File: src/rtl/alu_pkg.sv
// rtl/alu_pkg.sv - shared ALU encodings and lane-arbiter FSM types
package alu_pkg;

    localparam logic [2:0] CORE_STATE_IDLE    = 3'b000;
    localparam logic [2:0] CORE_STATE_EXECUTE = 3'b101;

    typedef enum logic [1:0] {
        ARITH_ADD = 2'b00,
        ARITH_SUB = 2'b01,
        ARITH_MUL = 2'b10,
        ARITH_DIV = 2'b11
    } arith_op_e;

    typedef enum logic [1:0] {
        ARB_IDLE    = 2'b00,
        ARB_ISSUE   = 2'b01,
        ARB_CAPTURE = 2'b10
    } arb_state_e;

    // Compare result layout: {zeros, N, Z, P}
    localparam int NZP_P_BIT = 0;
    localparam int NZP_Z_BIT = 1;
    localparam int NZP_N_BIT = 2;

endpackage

File: src/rtl/rr_arbiter.sv
// rtl/rr_arbiter.sv - combinational round-robin pick over an eligible mask
module rr_arbiter #(
    parameter int NUM_LANES = 4,
    parameter int IDX_BITS  = $clog2(NUM_LANES)
) (
    input  logic [NUM_LANES-1:0] eligible_i,
    input  logic [IDX_BITS-1:0]  rr_ptr_i,
    output logic [NUM_LANES-1:0] grant_o,
    output logic [IDX_BITS-1:0]  grant_idx_o,
    output logic                 valid_o
);

    // Walk lanes starting at rr_ptr, wrapping; the first eligible lane wins
    always_comb begin
        logic                found;
        logic [IDX_BITS-1:0] cand;
        found       = 1'b0;
        cand        = '0;
        grant_o     = '0;
        grant_idx_o = '0;
        for (int k = 0; k < NUM_LANES; k++) begin
            cand = IDX_BITS'((int'(rr_ptr_i) + k) % NUM_LANES);
            if (!found && eligible_i[cand]) begin
                found         = 1'b1;
                grant_o[cand] = 1'b1;
                grant_idx_o   = cand;
            end
        end
        valid_o = found;
    end

endmodule

File: src/rtl/alu_lane_arbiter.sv
// rtl/alu_lane_arbiter.sv - round-robin sharing of one ALU across thread lanes
module alu_lane_arbiter
    import alu_pkg::*;
#(
    parameter int NUM_LANES = 4,
    parameter int DATA_BITS = 8
) (
    input  logic                           clk,
    input  logic                           reset,
    input  logic [NUM_LANES-1:0]           req_valid,
    input  logic [2*NUM_LANES-1:0]         req_op,
    input  logic [NUM_LANES-1:0]           req_cmp,
    input  logic [DATA_BITS*NUM_LANES-1:0] req_rs,
    input  logic [DATA_BITS*NUM_LANES-1:0] req_rt,
    output logic [NUM_LANES-1:0]           req_grant,
    output logic [NUM_LANES-1:0]           resp_valid,
    output logic [DATA_BITS*NUM_LANES-1:0] resp_data,
    output logic [NUM_LANES-1:0]           resp_err,
    input  logic [NUM_LANES-1:0]           resp_ack,
    output logic                           alu_enable,
    output logic [2:0]                     alu_core_state,
    output logic [1:0]                     alu_arith_mux,
    output logic                           alu_output_mux,
    output logic [DATA_BITS-1:0]           alu_rs,
    output logic [DATA_BITS-1:0]           alu_rt,
    input  logic [DATA_BITS-1:0]           alu_result,
    output logic                           busy
);

    localparam int IDX_BITS = $clog2(NUM_LANES);

    arb_state_e                     state_q, state_d;
    logic [IDX_BITS-1:0]            win_idx_q;
    logic [IDX_BITS-1:0]            rr_ptr_q;
    arith_op_e                      op_q;
    logic                           cmp_q;
    logic [DATA_BITS-1:0]           rs_q, rt_q;
    logic [NUM_LANES-1:0]           resp_valid_q, resp_err_q;
    logic [DATA_BITS*NUM_LANES-1:0] resp_data_q;

    logic [NUM_LANES-1:0]           win_onehot_q;
    logic [NUM_LANES-1:0]           capture_mask;
    logic [NUM_LANES-1:0]           eligible;
    logic [NUM_LANES-1:0]           pick_onehot;
    logic [IDX_BITS-1:0]            pick_idx;
    logic                           pick_valid;
    logic                           latch_en;
    logic                           div_zero;

    assign win_onehot_q = NUM_LANES'(1) << win_idx_q;

    // The lane being captured already has its result committed this edge,
    // so it must not win the same-cycle rearbitration.
    assign capture_mask = (state_q == ARB_CAPTURE) ? win_onehot_q : '0;
    assign eligible     = req_valid & ~resp_valid_q & ~capture_mask;

    rr_arbiter #(
        .NUM_LANES (NUM_LANES),
        .IDX_BITS  (IDX_BITS)
    ) u_rr_arbiter (
        .eligible_i  (eligible),
        .rr_ptr_i    (rr_ptr_q),
        .grant_o     (pick_onehot),
        .grant_idx_o (pick_idx),
        .valid_o     (pick_valid)
    );

    // A zero-divisor arithmetic DIV bypasses the ALU value with all-ones
    assign div_zero = (op_q == ARITH_DIV) && !cmp_q && (rt_q == '0);

    // FSM state register
    always_ff @(posedge clk or negedge reset) begin
        if (!reset) state_q <= ARB_IDLE;
        else        state_q <= state_d;
    end

    // FSM next state, grant pulse and ALU control
    always_comb begin
        state_d        = state_q;
        latch_en       = 1'b0;
        req_grant      = '0;
        alu_enable     = 1'b0;
        alu_core_state = CORE_STATE_IDLE;
        unique case (state_q)
            ARB_IDLE: begin
                if (pick_valid) begin
                    state_d  = ARB_ISSUE;
                    latch_en = 1'b1;
                end
            end
            ARB_ISSUE: begin
                req_grant      = win_onehot_q;
                alu_enable     = 1'b1;
                alu_core_state = CORE_STATE_EXECUTE;
                state_d        = ARB_CAPTURE;
            end
            ARB_CAPTURE: begin
                if (pick_valid) begin
                    state_d  = ARB_ISSUE;
                    latch_en = 1'b1;
                end else begin
                    state_d  = ARB_IDLE;
                end
            end
            default: state_d = ARB_IDLE;
        endcase
    end

    // Latch the winner's operands; they also feed the ALU and so hold between ops
    always_ff @(posedge clk or negedge reset) begin
        if (!reset) begin
            win_idx_q <= '0;
            op_q      <= ARITH_ADD;
            cmp_q     <= 1'b0;
            rs_q      <= '0;
            rt_q      <= '0;
        end else if (latch_en) begin
            win_idx_q <= pick_idx;
            op_q      <= arith_op_e'(req_op[2*int'(pick_idx) +: 2]);
            cmp_q     <= req_cmp[pick_idx];
            rs_q      <= req_rs[DATA_BITS*int'(pick_idx) +: DATA_BITS];
            rt_q      <= req_rt[DATA_BITS*int'(pick_idx) +: DATA_BITS];
        end
    end

    // Round-robin pointer advances past the lane granted this cycle
    always_ff @(posedge clk or negedge reset) begin
        if (!reset) begin
            rr_ptr_q <= '0;
        end else if (state_q == ARB_ISSUE) begin
            rr_ptr_q <= (win_idx_q == IDX_BITS'(NUM_LANES-1)) ? '0 : win_idx_q + 1'b1;
        end
    end

    // Per-lane result registers: acks clear, capture of the winner sets
    always_ff @(posedge clk or negedge reset) begin
        if (!reset) begin
            resp_valid_q <= '0;
            resp_err_q   <= '0;
            resp_data_q  <= '0;
        end else begin
            for (int i = 0; i < NUM_LANES; i++) begin
                if (resp_ack[i] && resp_valid_q[i]) begin
                    resp_valid_q[i] <= 1'b0;
                    resp_err_q[i]   <= 1'b0;
                end
            end
            if (state_q == ARB_CAPTURE) begin
                resp_valid_q[win_idx_q] <= 1'b1;
                resp_err_q[win_idx_q]   <= div_zero;
                resp_data_q[DATA_BITS*int'(win_idx_q) +: DATA_BITS] <=
                    div_zero ? {DATA_BITS{1'b1}} : alu_result;
            end
        end
    end

    assign resp_valid     = resp_valid_q;
    assign resp_err       = resp_err_q;
    assign resp_data      = resp_data_q;
    assign alu_arith_mux  = op_q;
    assign alu_output_mux = cmp_q;
    assign alu_rs         = rs_q;
    assign alu_rt         = rt_q;
    assign busy           = (state_q != ARB_IDLE);

endmodule

File: config.mk
export PLATFORM = asap7
export DESIGN_NAME = alu_lane_arbiter
export DESIGN_NICKNAME = d
export VERILOG_FILES = /design/src/rtl/alu_pkg.sv /design/src/rtl/rr_arbiter.sv /design/src/rtl/alu_lane_arbiter.sv
export SDC_FILE = /design/constraint.sdc
export NUM_CORES = 1
export LEC_CHECK = 0
export BUFFER_PORTS_ARGS = -buffer_cell BUFx4_ASAP7_75t_R
export CELL_PAD_IN_SITES_DETAIL_PLACEMENT = 0
export CELL_PAD_IN_SITES_GLOBAL_PLACEMENT = 1
export CORE_MARGIN = 1
export CORE_UTILIZATION = 36
export CORNER = TC
export CTS_BUF_LIST = BUFx4_ASAP7_75t_R
export CTS_CLUSTER_SIZE = 25
export DETAILED_ROUTE_END_ITERATION = 10
export HOLD_SLACK_MARGIN = 12.0
export PLACE_DENSITY_LB_ADDON = 0.2
export SLEW_MARGIN = 20
export SYNTH_ARGS = -nofsm -noshare
export SYNTH_HDL_FRONTEND = slang
export SYNTH_HIERARCHICAL = 1
export SYNTH_MINIMUM_KEEP_SIZE = 0
export SYNTH_SLANG_ARGS = --single-unit
File: constraint.sdc
# times in ps, capacitances in fF
create_clock -name clk -period 415 [get_ports clk]
set_input_delay 41.5 -clock clk [delete_from_list [all_inputs] [get_ports clk]]
set_output_delay 41.5 -clock clk [all_outputs]
set_load 5 [all_outputs]
==> run metrics, run 1 <==
leakage power total 60.9 nW; Chip Width 14.7 µm; post-cts hold buffer count 8; # IOs 162; Area Growth Syn to Fin 37.5%; Fillers 900; Final nets 767; Critical Path AT 444 ps; total CTS buffers 9; worst min path class input port to asynchronous set/reset pin; syn avg cell area 0.128 µm²; crit share post-route 0.966; kind of start point of the critical path register; final instance area 79.9 µm²; Mapped Area 58.1 µm²; Fmax achieved 2490 MHz; Final setup viols 0; Vias 4679; crit end category register; PD cells 16900 nW/µm²; RSZ-0062 raised after global routing false; Total Routing Usage GR 0.0824; status complete, no violations; clock network latency to the later pin of the worst-skew pair 63 ps; Crit Path Class register to register; final std cells w/o fill 770; Worst Tran Pin Value 169 ps; worst-path fanout max 55; clock slew at reported path FFs 21 ps; Synth warnings 33; Slew Limit Fails 0; share of cells above drive strength 1 0.463; setup bufs post-CTS 0; routed vias/inst 6.08; post-cts resize count 0; die height 14.7 µm; min cycle time layout 401 ps; clk buf depth 2; Initial Util 0.370; maxcap violations 0; Starting DRT DRC Count 95; CTS tree built; Detail Placement HPWL 1080 µm; I/O Buffers 160; vias in the first global route 4605; H-Tree Depth 3; die area 216 µm²; DRT Pass-1 Iters 3; antenna cells 0; Cell Area, Placed 77.8 µm²; Setup Skew 4.54 ps; DRC violations left 0; Max VDD drop 3.34 mV; routability cong. 0.554; Reg2Reg Depth 9; Sink Count 65; Synth Instances 453; placed insts 746; largest net degree at the start of global routing 66; wire per inst 1.86 µm; grt total ovfl 0; setup TNS 0 ps; WP data required 458 ps; Root Buffer BUFx4; first-pass GRT wire length 2200 µm; final design utilization 0.509; Core Region 157 µm²; slew margin rel. 0.473; WL final 1430 µm; Routed Antenna Nets 0; Fin. Hold Viols 0; Rows 46
## cells in the final DEF, fill, tap and decap left out, types with 2 or more instances in the layout
master and instances:
OR2x2 34, AO21x1 12, AND3x1 10, NAND2x1 69, OR3x1 3, BUFx2 8, TIEHIx1 65, NAND2x2 2
OA21x2 30, OR4x1 3, AOI211x1 19, BUFx4 170, INVx2 5, BUFx3 8, OA22x2 8, INVx3 3
OA211x2 40, AND4x1 3, OAI21x1 3, DFFASRHQNx1 65, INVx1 109
## flip-flops by register name, indices dropped and copies added, names as in the netlist
register	count
rr_ptr_q	2
resp_valid	4
alu_rt	8
state_q	2
alu_arith_mux	2
resp_data	32
alu_output_mux	1
alu_rs	8
win_idx_q	2
resp_err	4
## routing by layer
metal / GRT usage / part of all wire / routed length [µm]
M7: 0 / 0 / 0
M6: 0 / 0 / 0
M5: 0.0479 / 0.080 / 115
M4: 0.0249 / 0.077 / 110
M3: 0.152 / 0.45 / 647
M2: 0.183 / 0.39 / 555
## metrics by stage
step           hold slack [ps]  total power, mW  worst slack, ps
2_1_floorplan             20.3             1.03            0.476
3_3_place_gp              61.3             1.24             33.6
3_5_place_dp              62.0             1.24             27.1
4_1_cts                   21.1             1.36             27.4
5_1_grt                   19.1             1.41             5.42
6_report                  22.0             1.35             14.0
## critical path, stage by stage (launching register included)
cell	delay (ps)
DFFASRHQNx1	86
NAND2x1	30
OR3x2	24
AND3x1	44
INVx1	14
OR3x1	28
OA211x2	38
BUFx10	34
OA211x2	47
AOI211x1	14
## path summary, 6_finish.rpt
path,end,start,slack [ps]
max,alu_rs[0],win_idx_q[0],14
min,alu_rs[3],reset,22
max reg2reg,alu_rs[0],win_idx_q[0],14
min reg2reg,resp_valid[2],resp_valid[2],62
max in group asynchronous,resp_err[2],reset,352
min in group clk,resp_valid[0],resp_ack[0],22
## area by class of cell
class / count / area [µm²] / share of cell area
Clock buffer: 10 / 1.02 / 0.0128
Tap cell: 92 / 2.68 / 0.0336
Inverter: 113 / 5.09 / 0.0637
Tie cell: 66 / 2.89 / 0.0361
Sequential cell: 65 / 24.6 / 0.309
Multi-Input combinational cell: 240 / 25.2 / 0.315
Timing Repair Buffer: 178 / 18.0 / 0.225
Clock inverter: 6 / 0.437 / 0.00548
## power by group
group | internal (mW) | leakage [nW] | switching (mW)
Clock | 0.0487 | 1.65 | 0.0710
Sequential | 0.326 | 11.7 | 0.0697
Combinational | 0.388 | 47.5 | 0.448
Power figures use the tool's default switching activity.
==> run 2: changes to the inputs <==
--- a/config.mk
+++ b/config.mk
@@ -5,11 +5,12 @@
 export SDC_FILE = /design/constraint.sdc
 export NUM_CORES = 1
 export LEC_CHECK = 0
+export ABC_AREA = 1
 export BUFFER_PORTS_ARGS = -buffer_cell BUFx4_ASAP7_75t_R
 export CELL_PAD_IN_SITES_DETAIL_PLACEMENT = 0
 export CELL_PAD_IN_SITES_GLOBAL_PLACEMENT = 1
 export CORE_MARGIN = 1
-export CORE_UTILIZATION = 36
+export CORE_UTILIZATION = 38
 export CORNER = TC
 export CTS_BUF_LIST = BUFx4_ASAP7_75t_R
 export CTS_CLUSTER_SIZE = 25
==> run 2 against run 1 <==
Effect of this change: maximum frequency decreased by 3.3%; non-clock buffer count is 40 higher; final cell count grew 11%; power increased by 49%; synthesized cell count increased by 7.3%.
==> run metrics, run 2 <==
DR WL M3 758 µm; Final nets 847; commonest non-fill, non-tap cell in the layout BUFx4; Worst Tran Pin Value 174 ps; Synth warnings 33; Max VDD drop 6.49 mV; share of cells above drive strength 1 0.418; maxcap violations 0; Routed Antenna Nets 0; die height 15.0 µm; Fin. Hold Viols 0; WL final 1560 µm; min cycle time layout 415 ps; Critical Path AT 459 ps; WP data required 459 ps; Chip Width 15.0 µm; routability cong. 0.553; Detail Placement HPWL 1230 µm; Crit Path Class register to register; clock network latency to the later pin of the worst-skew pair 63 ps; H-Tree Depth 3; wl on M2 576 µm; Rows 47; routed wl M4 123 µm; clock slew at reported path FFs 22 ps; syn avg cell area 0.132 µm²; Vias 5065; Mapped Area 63.9 µm²; slew margin rel. 0.455; final design utilization 0.553; Root Buffer BUFx4; kind of start point of the critical path register; Fmax achieved 2410 MHz; crit end category register; RSZ-0062 raised after global routing true; hold slack 15.9 ps; wire per inst 1.83 µm; leakage power total 70.6 nW; antenna cells 0; Synth Instances 486; Core Region 164 µm²; Initial Util 0.390; worst-path fanout max 8; most frequent cells in the layout BUFx4 (171), INVx1 (80), DFFASRHQNx1 (65), TIEHIx1 (65), AOI21x1 (58); DRT Pass-1 Iters 3; Starting DRT DRC Count 126; largest net degree at the start of global routing 66; Setup Skew 4.40 ps; Area Growth Syn to Fin 41.6%; DRC violations left 0; total CTS buffers 9; first-pass GRT wire length 2470 µm; worst min path class input port to register; crit share post-route 0.999; PD cells 22300 nW/µm²; Slew Limit Fails 0; clk buf depth 2; Final setup viols 0; Largest register FFs 32; Total Routing Usage GR 0.0867; routed vias/inst 5.94; die area 224 µm²; # IOs 162; vias in the first global route 4924; Sink Count 65; grt total ovfl 0; Fillers 893; status complete, no violations; I/O Buffers 160; CTS tree built
## run 2: layer usage
metal / share of wire / track usage / up-vias
M1: - / - / 1973
M2: 0.37 / 0.178 / 2737
M3: 0.49 / 0.175 / 262
M4: 0.079 / 0.0316 / 91
M5: 0.063 / 0.0400 / 2
M6: 0 / 0 / 0
M7: 0 / 0 / -
## run 2: cell type report
cell class | instances | area, µm² | area share
flip-flops and latches | 65 | 24.6 | 0.272
inverters | 97 | 4.77 | 0.0526
tie cells | 66 | 2.89 | 0.0319
repair buffers | 218 | 22.0 | 0.243
well taps | 94 | 2.74 | 0.0303
clock buffers | 11 | 1.12 | 0.0124
multi-input cells | 296 | 32.0 | 0.354
clock inverters | 5 | 0.379 | 0.00419
## run 2: final timing paths
path / from / cells past startpoint / to / slack (ps)
setup / recovery: win_idx_q[0] / 18 / alu_rs[1] / 0.2
min in group asynchronous: reset / 2 / resp_data[1] / 17
setup reg to reg: win_idx_q[0] / 18 / alu_rs[1] / 0.2
hold / removal: alu_result[7] / 3 / resp_data[23] / 16
max in group asynchronous: reset / 2 / alu_rt[7] / 347
hold reg to reg: alu_rs[2] / 1 / alu_rs[2] / 59
## run 2: worst max-delay path, cell delays in order, from the launching register on
cell         delay (ps)
DFFASRHQNx1          66
BUFx3                28
NAND2x1              14
INVx1                13
AND2x4               23
INVx4                 7
AND3x4               27
INVx4                10
OAI21x1              18
NOR2x1               17
AOI21x1              22
NOR3x1               18
NOR2x1               17
BUFx6f               25
BUFx6f               23
AND2x2               21
AO21x1               18
NAND2x1              11
NAND2x1              13
## run 2: stage by stage
step                      setup TNS, ps  worst slack [ps]  cells  area, µm²  total power [mW]
after global placement            -45.9             -4.62    812       86.5              1.83
after detailed placement           -171             -12.0    812       86.5              1.84
after global routing               -184             -13.2    852       90.6              2.10
final                                 0             0.246    852       90.6              2.02
after CTS                             0              1.10    848       90.0              2.01
after floorplan                    -572             -38.7    550       68.4              1.57
## run 2: power breakdown
group / internal [mW] / switching (mW) / total (mW) / leakage [nW]
sequential: 0.315 / 0.0440 / 0.359 / 11.7
combinational: 0.669 / 0.865 / 1.53 / 57.2
clock: 0.0521 / 0.0708 / 0.123 / 1.72
total: 1.04 / 0.980 / 2.02 / 70.6
## run 2: what timing repair did
| action | in CTS | in global routing |
|---|---|---|
| setup buffers | 4 | 1 |
| gates cloned | 2 | 0 |
| pin swaps | 0 | 4 |
| endpoints found under the hold margin | 26 | 4 |
| resized for setup | 9 | 4 |
| hold buffers | 14 | 3 |
| endpoints found under the setup margin | 19 | 20 |
==> run 3: changes to the inputs <==
--- a/config.mk
+++ b/config.mk
@@ -10,7 +10,7 @@
 export CELL_PAD_IN_SITES_DETAIL_PLACEMENT = 0
 export CELL_PAD_IN_SITES_GLOBAL_PLACEMENT = 1
 export CORE_MARGIN = 1
-export CORE_UTILIZATION = 38
+export CORE_UTILIZATION = 45
 export CORNER = TC
 export CTS_BUF_LIST = BUFx4_ASAP7_75t_R
 export CTS_CLUSTER_SIZE = 25
==> constraint.sdc (replaced) <==
# times in ps, capacitances in fF
create_clock -name clk -period 490 [get_ports clk]
set_input_delay 49 -clock clk [delete_from_list [all_inputs] [get_ports clk]]
set_output_delay 49 -clock clk [all_outputs]
set_load 5 [all_outputs]
==> run 3 against run 2 <==
Effect of this change: hold slack better by 0.53 ps; global-route usage is 0.38 points higher; clock skew decreased by 0.13 ps; clock-buffer cell count decreased by 2; sequential power decreased by 15%; clock power is 13% lower.
==> run metrics, run 3 (same netlist as run 2, synthesis figures left out) <==
# IOs 162; Crit Path Class register to register; Max VDD drop 7.09 mV; Area Growth Syn to Fin 33.6%; first-pass GRT wire length 2260 µm; hold slack 16.5 ps; Comb pwr share 0.730; DRT Pass-1 Iters 3; Sink Count 65; Initial Util 0.464; die area 194 µm²; Rows 43; switching share of total power 0.512; clock network latency to the later pin of the worst-skew pair 63 ps; routability cong. 0.539; Fillers 775; Largest register FFs 32; reported net switching power 784 µW; largest net degree at the start of global routing 66; Root Buffer BUFx4; Routed Antenna Nets 0; maxcap violations 0; min cycle time layout 470 ps; sequential share of power 0.200; die height 13.9 µm; WP data required 535 ps; Total Routing Usage GR 0.0905; status complete, no violations; setup bufs post-CTS 0; leakage power total 63.5 nW; vias in the first global route 4675; antenna cells 0; Chip Width 13.9 µm; clock slew at reported path FFs 25 ps; Multi-input gate area 30.9 µm²; grt total ovfl 0; crit end category register; WL final 1410 µm; wire per inst 1.74 µm; H-Tree Depth 3; PD cells 17900 nW/µm²; Fin. Hold Viols 0; power share of the clock group 0.070; I/O Buffers 160; crit share post-route 0.960; Core Region 138 µm²; placed insts 779; kind of start point of the critical path register; worst min path class input port to register; routed vias/inst 5.87; share of cells above drive strength 1 0.373; Slew Limit Fails 0; most frequent cells in the layout BUFx4 (169), INVx1 (84), DFFASRHQNx1 (65), TIEHIx1 (65), AOI21x1 (58); slew margin rel. 0.444; Pint 749 µW; Vias 4744; total power 1.53 mW; Setup Skew 4.27 ps; clk buf depth 2; Detail Placement HPWL 1150 µm; DRC violations left 0; worst-path fanout max 24; Fmax achieved 2130 MHz; RSZ-0062 raised after global routing false; Worst Tran Pin Value 178 ps; Critical Path AT 515 ps; CTS tree built; Starting DRT DRC Count 71; Final setup viols 0; FF/Latch Area 24.6 µm²; setup TNS 0 ps; Final nets 811; total CTS buffers 9; commonest non-fill, non-tap cell in the layout BUFx4; final std cells w/o fill 808
## run 3: cell count changes in the layout (fill, tap and decap cells not counted), moves of 3 or more
cell     delta
BUFx3      -22
NAND2x1     +3
BUFx2       -4
AND3x4      -6
INVx5       -3
NAND2x2     -3
AND3x1      +3
BUFx6f      -5
INVx1       +4
## run 3: worst max-delay path, cell delays in order (launching register included)
cell	delay, ps
DFFASRHQNx1	81
NOR2x2	34
AND2x4	31
INVx2	12
AND3x1	32
INVx1	20
NOR2x1	15
NOR2x1	17
OAI21x1	27
OAI21x1	17
AOI21x1	17
NOR2x1	21
INVx2	53
NOR2x1	23
OA21x2	29
AOI22x1	14
## run 3: metal layers
metal  GRT usage  routed length, µm  vias up
M7             0                  0        -
M6             0                  0        0
M5        0.0313                 63        0
M4        0.0521                165       74
M3         0.167                647      280
M2         0.197                531     2492
M1             -                  -     1898
## run 3: power groups by stage
stage               sequential, mW  clock [mW]  combinational [mW]
floorplan                    0.307           0               0.966
global placement             0.311           0                1.12
detailed placement           0.312           0                1.13
CTS                          0.307       0.108                1.13
global route                 0.311       0.113                1.18
finish                       0.306       0.107                1.12
## run 3: path summary, 6_finish.rpt
path	startpoint	endpoint	slack, ps	cells after the start
setup / recovery	state_q[1]	alu_rs[2]	20	15
hold / removal	resp_ack[0]	resp_valid[0]	16	3
setup reg to reg	state_q[1]	alu_rs[2]	20	15
hold reg to reg	resp_valid[0]	resp_valid[0]	59	1
max in group asynchronous	reset	resp_data[7]	417	2
min in group asynchronous	reset	resp_valid[2]	20	2
## run 3: per-stage QoR
step	util	worst slack [ps]	cell area (µm²)
after floorplan	-	0.798	66.8
after global placement	0.600	27.3	82.7
after detailed placement	0.600	20.5	82.7
after CTS	0.617	18.5	85.1
after global routing	0.619	1.09	85.4
final	0.619	19.8	85.4
## run 3: what timing repair did
action / 4_1_cts / 5_1_grt
endpoints found under the hold margin: 8 / 6
hold buffers: 8 / 5
resized for setup: 0 / 1
setup endpoints to repair: 0 / 1
## run 3: layout make-up
cell class | instances | share of cell area
multi-input cells | 295 | 0.361
flip-flops and latches | 65 | 0.288
repair buffers | 183 | 0.214
inverters | 97 | 0.0527
tie cells | 66 | 0.0338
well taps | 86 | 0.0294
clock buffers | 9 | 0.0108
clock inverters | 7 | 0.0101
